File: src/rtl/alu_sequencer.sv
// alu_sequencer
//   Issuing side of the ALU port set in the 8-bit RISC datapath. It takes
//   instruction bytes from the instruction source, keeps a 4 x DW register
//   file, presents operands and opcode to the ALU for exactly one cycle, and
//   writes the ALU result and flags back.
//
// Ports
//   Iclk, Irst          clock (rising edge), asynchronous active-high reset
//   Iinstr, Ivalid      instruction / immediate byte and its valid
//   Oready              sequencer can take Iinstr this cycle
//   OIRa, OIRb, OOPALU  ALU operands and opcode (all zero outside EXEC)
//   IALUD, IFgz, IFgn   ALU result and flags
//   OFlagZ, OFlagN      registered ALU flags
//   Oretire             one-cycle pulse after an instruction completes
//   Idbg_sel, Odbg_data combinational register-file read port
//   Odbg_state          current FSM state (0 FETCH, 1 EXEC, 2 IMM)
//
// Handshake: a byte moves on every rising edge where Ivalid && Oready.
// The source holds Iinstr stable while Ivalid is high and Oready is low;
// Oready never depends on Ivalid. Oready is high in FETCH and IMM and low in
// EXEC and while Irst is asserted.
//
// Instruction byte: op=[7:5], rd=[3:2], rs=[1:0]; bit 4 is ignored.
//   0 NOP, 1 ADD, 2 SUB, 3 NAND, 4 SHL, 5 SHR, 6 MOV, 7 LDI (+ data byte)
module alu_sequencer #(
    parameter int            DW       = 8,
    parameter logic [DW-1:0] REG_INIT = '0
) (
    input  logic          Iclk,
    input  logic          Irst,
    input  logic [7:0]    Iinstr,
    input  logic          Ivalid,
    output logic          Oready,
    output logic [DW-1:0] OIRa,
    output logic [DW-1:0] OIRb,
    output logic [3:0]    OOPALU,
    input  logic [DW-1:0] IALUD,
    input  logic          IFgz,
    input  logic          IFgn,
    output logic          OFlagZ,
    output logic          OFlagN,
    output logic          Oretire,
    input  logic [1:0]    Idbg_sel,
    output logic [DW-1:0] Odbg_data,
    output logic [1:0]    Odbg_state
);

    typedef enum logic [1:0] {
        S_FETCH = 2'd0,
        S_EXEC  = 2'd1,
        S_IMM   = 2'd2
    } state_t;

    state_t state_q, state_d;

    logic [DW-1:0] rf [4];

    // Latched issue fields for the EXEC cycle (and rd for the IMM write).
    logic [DW-1:0] a_q, b_q;
    logic [2:0]    op_q;
    logic [1:0]    rd_q;

    logic [2:0] f_op;
    logic [1:0] f_rd, f_rs;
    logic       accept;

    // Next-state controls
    logic          we;
    logic [1:0]    waddr;
    logic [DW-1:0] wdata;
    logic          retire_d;
    logic          flag_we;
    logic          lat_alu;
    logic          lat_rd;

    assign f_op   = Iinstr[7:5];
    assign f_rd   = Iinstr[3:2];
    assign f_rs   = Iinstr[1:0];
    assign accept = Ivalid && Oready;

    // Ready is gated by reset directly so it is low the whole time Irst is high.
    assign Oready     = (state_q != S_EXEC) && !Irst;
    assign OIRa       = (state_q == S_EXEC) ? a_q : '0;
    assign OIRb       = (state_q == S_EXEC) ? b_q : '0;
    assign OOPALU     = (state_q == S_EXEC) ? {1'b0, op_q} : 4'd0;
    assign Odbg_data  = rf[Idbg_sel];
    assign Odbg_state = state_q;

    always_comb begin
        state_d  = state_q;
        we       = 1'b0;
        waddr    = rd_q;
        wdata    = IALUD;
        retire_d = 1'b0;
        flag_we  = 1'b0;
        lat_alu  = 1'b0;
        lat_rd   = 1'b0;
        case (state_q)
            S_FETCH: begin
                if (accept) begin
                    case (f_op)
                        3'd0: retire_d = 1'b1;
                        3'd6: begin
                            // MOV completes in the accept cycle; rf read happens before the write.
                            we       = 1'b1;
                            waddr    = f_rd;
                            wdata    = rf[f_rs];
                            retire_d = 1'b1;
                        end
                        3'd7: begin
                            lat_rd  = 1'b1;
                            state_d = S_IMM;
                        end
                        default: begin
                            lat_alu = 1'b1;
                            lat_rd  = 1'b1;
                            state_d = S_EXEC;
                        end
                    endcase
                end
            end
            S_EXEC: begin
                we       = 1'b1;
                waddr    = rd_q;
                wdata    = IALUD;
                flag_we  = 1'b1;
                retire_d = 1'b1;
                state_d  = S_FETCH;
            end
            S_IMM: begin
                if (accept) begin
                    // Data byte is written verbatim, never decoded.
                    we       = 1'b1;
                    waddr    = rd_q;
                    wdata    = DW'(Iinstr);
                    retire_d = 1'b1;
                    state_d  = S_FETCH;
                end
            end
            default: state_d = S_FETCH;
        endcase
    end

    always_ff @(posedge Iclk or posedge Irst) begin
        if (Irst) begin
            state_q <= S_FETCH;
            a_q     <= '0;
            b_q     <= '0;
            op_q    <= 3'd0;
            rd_q    <= 2'd0;
            OFlagZ  <= 1'b0;
            OFlagN  <= 1'b0;
            Oretire <= 1'b0;
            for (int i = 0; i < 4; i++) rf[i] <= REG_INIT;
        end else begin
            state_q <= state_d;
            Oretire <= retire_d;
            if (lat_alu) begin
                a_q  <= rf[f_rd];
                b_q  <= rf[f_rs];
                op_q <= f_op;
            end
            if (lat_rd) rd_q <= f_rd;
            if (flag_we) begin
                OFlagZ <= IFgz;
                OFlagN <= IFgn;
            end
            if (we) rf[waddr] <= wdata;
        end
    end

endmodule

File: config.mk
export PLATFORM = ihp-sg13g2
export DESIGN_NAME = alu_sequencer
export DESIGN_NICKNAME = d
export VERILOG_FILES = /design/src/rtl/alu_sequencer.sv
export SDC_FILE = /design/constraint.sdc
export NUM_CORES = 1
export LEC_CHECK = 0
export BUFFER_PORTS_ARGS = -buffer_cell sg13g2_buf_2
export CAP_MARGIN = 25
export CORE_MARGIN = 17
export CORE_UTILIZATION = 50
export DETAILED_ROUTE_END_ITERATION = 8
export PLACE_DENSITY_LB_ADDON = 0.1
export SLEW_MARGIN = 10
export SYNTH_ARGS = -nofsm -noshare
export SYNTH_HDL_FRONTEND = slang
export SYNTH_SLANG_ARGS = --single-unit
File: constraint.sdc
create_clock -name Iclk -period 2.6 [get_ports Iclk]
set_clock_uncertainty 0.15 [all_clocks]
set_input_delay 0.65 -clock Iclk [delete_from_list [all_inputs] [get_ports Iclk]]
set_output_delay 0.65 -clock Iclk [all_outputs]
set_load 0.01 [all_outputs]
==> impl_metrics.json, run 1 <==
{
  "cts_buffer_depth": 2,
  "dpl.hpwl_um": 8390,
  "cp.required_ns": 1.80,
  "synth_warnings": 1,
  "arrival_ns": 1.27,
  "critPathKind": "flip-flop to output pin",
  "die_x_um": 142,
  "finalNetCount": 362,
  "grt_pass1_vias": 2560,
  "ant_nets": 0,
  "initial_utilization_pct": 51.2,
  "ir_drop_uv": 5400,
  "max_stage_delay_ns": 0.23,
  "ctsHoldBuffers": 0,
  "cts.sinks": 58,
  "maxSlewViolCount": 0,
  "syn_avg_cell_area_um2": 22.8,
  "synth_cells": 256,
  "cp-start-kind": "flip-flop",
  "yosysUniqueCellTypes": 25,
  "area_growth_pct": 15.9,
  "whs_ns": 0.159,
  "num_vias": 2312,
  "cts_root_buffer": "buf_4",
  "ys_ff_latch": 58,
  "antenna_found_initial": 0,
  "tightest_slew_ns": 0.375,
  "period_needed_ns": 2.07,
  "worst_path_max_delay_cell": "dfrbpq_1",
  "synthesis.area_mm2": 0.00582,
  "antenna_cells": 0,
  "rows": 28,
  "port_buffers": 55,
  "failed_checks": "fanout limit",
  "fin_crit_sh_pct": 79.7,
  "ios": 57,
  "cts.htree.levels": 4,
  "core-area_mm2": 0.0114,
  "worstPathCellList": "nor2b_1 > buf_1 > buf_1 > and2_1 > buf_2",
  "first_pass_iters": 4,
  "hold_viol": 0,
  "numCtsBuffers": 17,
  "status": "complete, but fails checks",
  "crit_top_cell": "buf_1",
  "cap_violations": 0,
  "ctsResizeCount": 0,
  "clock.fmax_mhz": 483,
  "grt_pass1_wl_um": 17500,
  "clk_latency_ns": 0.34,
  "syn_nets": 279,
  "finalSetupViolations": 0,
  "tapCellCount": 0,
  "n_fill_cell": 575,
  "drv_fanout": 1,
  "grt_max_degree": 17,
  "gp_congestion": 0.492,
  "clkSlewWorstSetupHoldPaths_ns": 0.03,
  "grt.overflow.total": 0,
  "die_y_um": 142,
  "die_area_mm2": 0.0201,
  "postPlaceCellArea_mm2": 0.00632,
  "wl_um": 11300,
  "cp_max_fo": 8,
  "layout-drive-gt1-share_pct": 21.9,
  "power_density_mw_per_mm2": 498,
  "grt_usage_pct": 8.16,
  "grt_setup_unrepaired": "false",
  "setup_tns_ns": 0,
  "cts_tree": "built",
  "drc": 0,
  "viasPerCell": 6.74,
  "leakage_nw": 338,
  "slew_headroom_pct": 85.1,
  "yosysSeqAreaShare_pct": 48.8,
  "hp-class": "flip-flop to flip-flop",
  "design_area_mm2": 0.00675,
  "end_kind": "output pin",
  "wl_per_cell_um": 32.8,
  "drt_iter0_drc": 127,
  "cts_setup_buffers": 0
}
[synth_stat cells]
cell type	n	area share, %
nand2b_1	3	0.47
or2_1	3	0.47
buf_1	9	1.1
and2_1	20	3.1
a22oi_1	11	2.0
nor4_2	1	0.37
nand2b_2	1	0.25
nor4_1	1	0.19
dfrbpq_1	58	49
tielo	1	0.12
nor3_1	1	0.16
mux4_1	24	16
buf_4	6	1.5
nand2_2	1	0.19
nor2_1	8	1.0
nand3b_1	2	0.44
nor2b_1	4	0.62
nand2_1	13	1.6
mux2_1	52	16
o21ai_1	8	1.2
buf_8	1	0.41
buf_2	3	0.47
inv_1	6	0.56
nand3_1	16	2.5
a21oi_1	3	0.47
[state kept, by name, summed over array words and instances, names as in the netlist]
signal	flops
Odbg_state	2
a_q	8
OFlagZ	1
Oretire	1
OFlagN	1
rf	32
op_q	3
rd_q	2
b_q	8
[stage by stage]
| stage | total power [mW] | setup slack [ns] | util, % | std cells |
|---|---|---|---|---|
| 2_1_floorplan | 2.40 | 0.560 | - | 256 |
| 3_3_place_gp | 2.63 | 0.460 | 55.6 | 320 |
| 3_5_place_dp | 2.64 | 0.410 | 55.6 | 320 |
| 4_1_cts | 3.38 | 0.507 | 59.3 | 343 |
| 5_1_grt | 3.52 | 0.395 | 59.3 | 343 |
| 6_report | 3.36 | 0.529 | 59.3 | 343 |
[critical path: cells and delay by family (launching register included)]
kind	cells	cell delay (ns)
flops	1	0.23
simple gates	2	0.26
buf+inv	3	0.45
[worst paths after layout]
path | startpoint | end | slack [ns] | cells after the start
hold reg to reg | rf[13]$_DFFE_PP0P_ | rf[13]$_DFFE_PP0P_ | 0.16 | 2
max in group asynchronous | Irst | rf[2]$_DFFE_PP0P_ | 1.17 | 4
setup / recovery | Odbg_state[1]$_DFFE_PP0P_ | OIRa[2] | 0.53 | 5
hold / removal | rf[13]$_DFFE_PP0P_ | rf[13]$_DFFE_PP0P_ | 0.16 | 2
min in group asynchronous | Irst | rf[27]$_DFFE_PP0P_ | 0.57 | 2
setup reg to reg | Odbg_state[0]$_DFFE_PP0P_ | rf[17]$_DFFE_PP0P_ | 0.96 | 6
[layout by cell type, fill, tap and decap left out]
master    synthesis  routed
nand2_2           1       1
buf_2             3      55
nor2b_1           4       4
inv_1             6      12
nor4_2            1       1
a22oi_1          11      11
nor3_1            1       1
nor2_1            8       8
buf_4             6       1
or2_1             3       3
nand2_1          13      13
nand3b_1          2       2
tielo             1       1
nand2b_1          3       3
nor4_1            1       1
nand2b_2          1       1
mux4_1           24      24
buf_1             9      28
a21oi_1           3       3
dfrbpq_1         58      58
buf_8             1      16
and2_1           20      20
nand3_1          16      16
mux2_1           52      52
o21ai_1           8       8
[layout make-up]
| type | count | area, µm² | share of cell area (%) |
|---|---|---|---|
| clock buffers | 17 | 392 | 5.81 |
| clock inverters | 6 | 32.7 | 0.484 |
| inverters | 6 | 32.7 | 0.484 |
| multi-input cells | 172 | 2740 | 40.6 |
| flip-flops and latches | 58 | 2840 | 42.1 |
| tie cells | 1 | 7.26 | 0.108 |
| repair buffers | 83 | 702 | 10.4 |
[per-layer routing]
metal   GRT usage, %  vias up  routed length [µm]
Metal2          19.4     1100                5490
Metal5             0        -                   0
Metal4         0.116        0                 166
Metal3          13.7       23                5590
Metal1             -     1189                   -
[report_power, final]
part	switching [mW]	total (mW)	internal [mW]
combinational	0.241	0.676	0.436
clock	0.265	0.736	0.470
sequential	0.207	1.95	1.74
[kinds of logic (layout without fill, tap and decap cells)]
family | after synthesis | in the layout | share of synthesized area [%]
mux | 76 | 76 | 31.9
compound gates | 22 | 22 | 3.76
simple gates | 74 | 74 | 11.4
buf+inv | 25 | 112 | 4.05
flops | 58 | 58 | 48.8
other cells | 1 | 1 | 0.125
Power figures use the tool's default switching activity.
==> inputs of run 2 (changes only) <==
==> constraint.sdc (replaced) <==
create_clock -name Iclk -period 1.9 [get_ports Iclk]
set_clock_uncertainty 0.15 [all_clocks]
set_input_delay 0.475 -clock Iclk [delete_from_list [all_inputs] [get_ports Iclk]]
set_output_delay 0.475 -clock Iclk [all_outputs]
set_load 0.01 [all_outputs]
==> run 2 against run 1 <==
  * The run still ends with fanout limit unresolved
  * Die area is the same
  * Flip-flop and latch count unchanged
  * First-iteration DRC count is 36% higher
  * Total power is 37% higher
  * Clock-buffer cell count unchanged
  * Largest cell class unchanged
  * Highest routed layer is now Metal5
==> impl_metrics.json, run 2 (synthesis results as in run 1) <==
{
  "status": "complete, but fails checks",
  "failed_checks": "fanout limit",
  "power_density_mw_per_mm2": 675,
  "port_buffers": 55,
  "drt_iter0_drc": 173,
  "gp_congestion": 0.487,
  "drv_fanout": 1,
  "cp-start-kind": "input pin",
  "clk_latency_ns": 0.33,
  "numCtsBuffers": 17,
  "cts.htree.levels": 4,
  "core-area_mm2": 0.0114,
  "grt_pass1_vias": 2493,
  "r2r_cells": 7,
  "rows": 28,
  "cp.required_ns": 1.27,
  "cts_tree": "built",
  "r2r-start": "Odbg_state[1]$_DFFE_PP0P_",
  "viasPerCell": 6.61,
  "grt_setup_unrepaired": "false",
  "wl_per_cell_um": 32.9,
  "crit_path_end": "Odbg_data[6]",
  "die_area_mm2": 0.0201,
  "wl_um": 11600,
  "grt_pass1_wl_um": 18200,
  "grt_max_degree": 17,
  "clock.fmax_mhz": 586,
  "layout-drive-gt1-share_pct": 23.9,
  "dpl.hpwl_um": 8860,
  "cap_violations": 0,
  "cp_max_fo": 8,
  "grt.overflow.total": 0,
  "tapCellCount": 0,
  "leakage_nw": 329,
  "num_vias": 2326,
  "tightest_slew_ns": 0.228,
  "ir_drop_uv": 5650,
  "final_cell_mix": "61 x buf_2, 58 x dfrbpq_1, 52 x mux2_1",
  "finalSetupViolations": 0,
  "final_common_cell": "buf_2",
  "die_x_um": 142,
  "largest-register": "rf",
  "cts_setup_buffers": 0,
  "antenna_found_initial": 0,
  "end_kind": "output pin",
  "die_y_um": 142,
  "hold_viol": 0,
  "reg_top3": "rf x32, a_q x8, b_q x8",
  "ant_nets": 0,
  "fin_crit_sh_pct": 89.8,
  "period_needed_ns": 1.71,
  "cts_root_buffer": "buf_4",
  "slew_headroom_pct": 90.9,
  "antenna_cells": 0,
  "largest_reg_flops": 32,
  "initial_utilization_pct": 51.2,
  "ctsHoldBuffers": 0,
  "first_pass_iters": 4,
  "critPathKind": "input pin to output pin",
  "area_growth_pct": 17.5,
  "setup_tns_ns": 0,
  "cp-startpoint": "Idbg_sel[0]",
  "cts.sinks": 58,
  "hp-class": "flip-flop to flip-flop",
  "grt_usage_pct": 8.32,
  "r2r_slack_ns": 0.36,
  "finalNetCount": 371,
  "clkSlewWorstSetupHoldPaths_ns": 0.03,
  "cts_buffer_depth": 2,
  "arrival_ns": 1.08,
  "ios": 57,
  "r2r-end": "rf[21]$_DFFE_PP0P_",
  "ctsResizeCount": 0,
  "maxSlewViolCount": 0,
  "drc": 0,
  "whs_ns": 0.163
}
==> run 2: cell count changes in the layout (fill, tap and decap cells not counted), sizes merged <==
cell and delta:
buf +9
==> run 2: metal layers <==
layer	routed length, µm	global-route usage, %
Metal5	36	0
Metal4	113	0
Metal3	5420	13.6
Metal2	6010	20.4
==> run 2: layout make-up <==
cell class | instances | area (µm²)
flip-flops and latches | 58 | 2840
fillers | 590 | 4540
clock buffers | 17 | 392
tie cells | 1 | 7.26
inverters | 6 | 32.7
clock inverters | 6 | 32.7
repair buffers | 92 | 793
multi-input cells | 172 | 2740
==> run 2: critical path, cell delays in order <==
cell and delay (ns):
buf_2 0.20, mux4_1 0.30, buf_2 0.10
==> run 2: through the flow <==
stage / util (%) / instances / power, mW / setup slack (ns) / area, µm²
floorplan: - / 256 / 3.28 / 0.0501 / 5820
global placement: 56.4 / 329 / 3.62 / 0.114 / 6410
detailed placement: 56.4 / 329 / 3.63 / 0.104 / 6410
CTS: 60.1 / 352 / 4.64 / 0.0513 / 6840
global route: 60.1 / 352 / 4.85 / 0.0988 / 6840
finish: 60.1 / 352 / 4.62 / 0.193 / 6840
==> run 2: worst min-delay path by stage <==
stage	from	endpoint	slack, ns	cells after the start
2_1_floorplan	rf[29]$_DFFE_PP0P_	rf[29]$_DFFE_PP0P_	0.13	2
3_3_place_gp	rf[29]$_DFFE_PP0P_	rf[29]$_DFFE_PP0P_	0.15	2
3_5_place_dp	rf[29]$_DFFE_PP0P_	rf[29]$_DFFE_PP0P_	0.16	2
4_1_cts	rf[29]$_DFFE_PP0P_	rf[29]$_DFFE_PP0P_	0.16	2
5_1_grt	IFgz	OFlagZ$_DFFE_PP0P_	0.17	2
6_report	rf[29]$_DFFE_PP0P_	rf[29]$_DFFE_PP0P_	0.16	2
==> run 2: report_power, final <==
group | switching [mW] | internal [mW]
Combinational | 0.328 | 0.601
Clock | 0.371 | 0.642
Sequential | 0.290 | 2.39
==> inputs of run 3 (changes only) <==
--- a/config.mk
+++ b/config.mk
@@ -8,7 +8,7 @@
 export BUFFER_PORTS_ARGS = -buffer_cell sg13g2_buf_2
 export CAP_MARGIN = 25
 export CORE_MARGIN = 17
-export CORE_UTILIZATION = 50
+export CORE_UTILIZATION = 42
 export DETAILED_ROUTE_END_ITERATION = 8
 export PLACE_DENSITY_LB_ADDON = 0.1
 export SLEW_MARGIN = 10
==> run 3 against run 2 <==
  * The flow still finishes with violations (fanout limit)
  * Sequential share of layout area fell by 0.19 points
  * Highest routed layer unchanged
  * Wire length down 0.37%
  * Worst hold slack gained 0.00076 ns
  * Combinational power hardly changed
  * Maximum frequency shrank 3.2%
  * Non-clock buffer count grew 2
  * Clock power is essentially flat
  * Critical path type is now flip-flop to output pin
  * Flip-flop and latch count is the same
  * Global-route usage decreased by 1.3 points
  * Critical path depth increased by 1
  * Final cell count up 0.57%
  * Via count is 2.3% lower
==> impl_metrics.json, run 3 (synthesis results as in run 1) <==
{
  "status": "complete, but fails checks",
  "failed_checks": "fanout limit",
  "finalNetCount": 373,
  "grt_max_degree": 17,
  "regArea_mm2": 0.00284,
  "cts_tree": "built",
  "grt_pass1_wl_um": 17800,
  "reg_top3": "rf x32, a_q x8, b_q x8",
  "cp-start-kind": "flip-flop",
  "cts.sinks": 58,
  "power_density_mw_per_mm2": 669,
  "grt_usage_pct": 7.05,
  "setup_tns_ns": 0,
  "port_buffers": 55,
  "grt.overflow.total": 0,
  "min-delay-start": "b_q[2]$_DFFE_PP0P_",
  "critPathKind": "flip-flop to output pin",
  "n_fill_cell": 730,
  "numCtsBuffers": 17,
  "drv_fanout": 1,
  "arrival_ns": 1.14,
  "hold_viol": 0,
  "utilization_pct": 51.7,
  "stdcell_count": 354,
  "gp_congestion": 0.501,
  "maxSlewViolCount": 0,
  "fin_crit_sh_pct": 92.8,
  "cts_root_buffer": "buf_4",
  "num_vias": 2272,
  "ctsResizeCount": 0,
  "tapCellCount": 0,
  "end_kind": "output pin",
  "tightest_slew_ns": 0.247,
  "r2r_slack_ns": 0.41,
  "ctsHoldBuffers": 0,
  "die_x_um": 152,
  "antenna_cells": 0,
  "period_needed_ns": 1.76,
  "die_y_um": 152,
  "grt_pass1_vias": 2543,
  "rows": 30,
  "total_power_mw": 4.60,
  "largest-register": "rf",
  "clk_latency_ns": 0.33,
  "cts.htree.levels": 4,
  "cp.required_ns": 1.27,
  "die_area_mm2": 0.0230,
  "multiInputGateArea_mm2": 0.00274,
  "drt_iter0_drc": 136,
  "slew_headroom_pct": 90.1,
  "postPlaceCellArea_mm2": 0.00645,
  "r2r-start": "Odbg_state[1]$_DFFE_PP0P_",
  "leakage_nw": 449,
  "initial_utilization_pct": 43.9,
  "cp_max_fo": 6,
  "cts_setup_buffers": 0,
  "largest_reg_flops": 32,
  "antenna_found_initial": 0,
  "grt_setup_unrepaired": "false",
  "ios": 57,
  "area_growth_pct": 18.0,
  "drc": 0,
  "wl_um": 11500,
  "clock.fmax_mhz": 567,
  "viasPerCell": 6.42,
  "cp-startpoint": "Odbg_state[0]$_DFFE_PP0P_",
  "finalSetupViolations": 0,
  "dpl.hpwl_um": 8770,
  "layout-drive-gt1-share_pct": 22.9,
  "core-area_mm2": 0.0133,
  "ir_drop_uv": 5930,
  "final_cell_mix": "58 x dfrbpq_1, 58 x buf_2, 52 x mux2_1",
  "cts_buffer_depth": 2,
  "ant_nets": 0,
  "design_area_mm2": 0.00687,
  "first_pass_iters": 4,
  "clkSlewWorstSetupHoldPaths_ns": 0.03,
  "hp-class": "flip-flop to flip-flop",
  "placed_cells_incl_taps": 331,
  "wl_per_cell_um": 32.6,
  "cap_violations": 0
}
-- run 3: changes by cell type in the layout (fill, tap and decap cells not counted), sizes merged --
| cell | delta |
|---|---|
| buf | +2 |
-- run 3: power by group --
group / internal (mW) / switching [mW]
clock network: 0.643 / 0.369
logic: 0.603 / 0.323
registers: 2.39 / 0.275
total: 3.63 / 0.967
-- run 3: layer usage --
metal | vias up | routed length, µm | GRT usage (%)
Metal1 | 1202 | - | -
Metal2 | 1053 | 5650 | 16.0
Metal4 | 2 | 85 | 0
Metal3 | 15 | 5790 | 12.5
Metal5 | - | 14 | 0
-- run 3: worst paths after layout --
kind | endpoint | depth (start not counted)
max | OIRb[7] | 4
min | b_q[2]$_DFFE_PP0P_ | 1
max reg2reg | rf[1]$_DFFE_PP0P_ | 7
min reg2reg | b_q[2]$_DFFE_PP0P_ | 1
max in group asynchronous | rf[28]$_DFFE_PP0P_ | 4
min in group asynchronous | a_q[0]$_DFFE_PP0P_ | 2
-- run 3: through the flow --
stage,setup slack (ns),hold slack [ns]
floorplan,0.0501,0.131
global placement,0.122,0.146
detailed placement,0.113,0.152
CTS,0.0961,0.161
global route,0.0436,0.157
finish,0.137,0.164
-- run 3: layout make-up --
type,instances,share of cell area (%)
inverters,6,0.475
multi-input cells,172,39.9
repair buffers,94,12.0
clock inverters,6,0.475
tie cells,1,0.106
clock buffers,17,5.70
flip-flops and latches,58,41.3
-- run 3: critical path: stages, from the launching register on --
cell	delay (ns)
dfrbpq_1	0.19
nor2b_1	0.21
buf_1	0.20
and2_1	0.12
buf_2	0.08
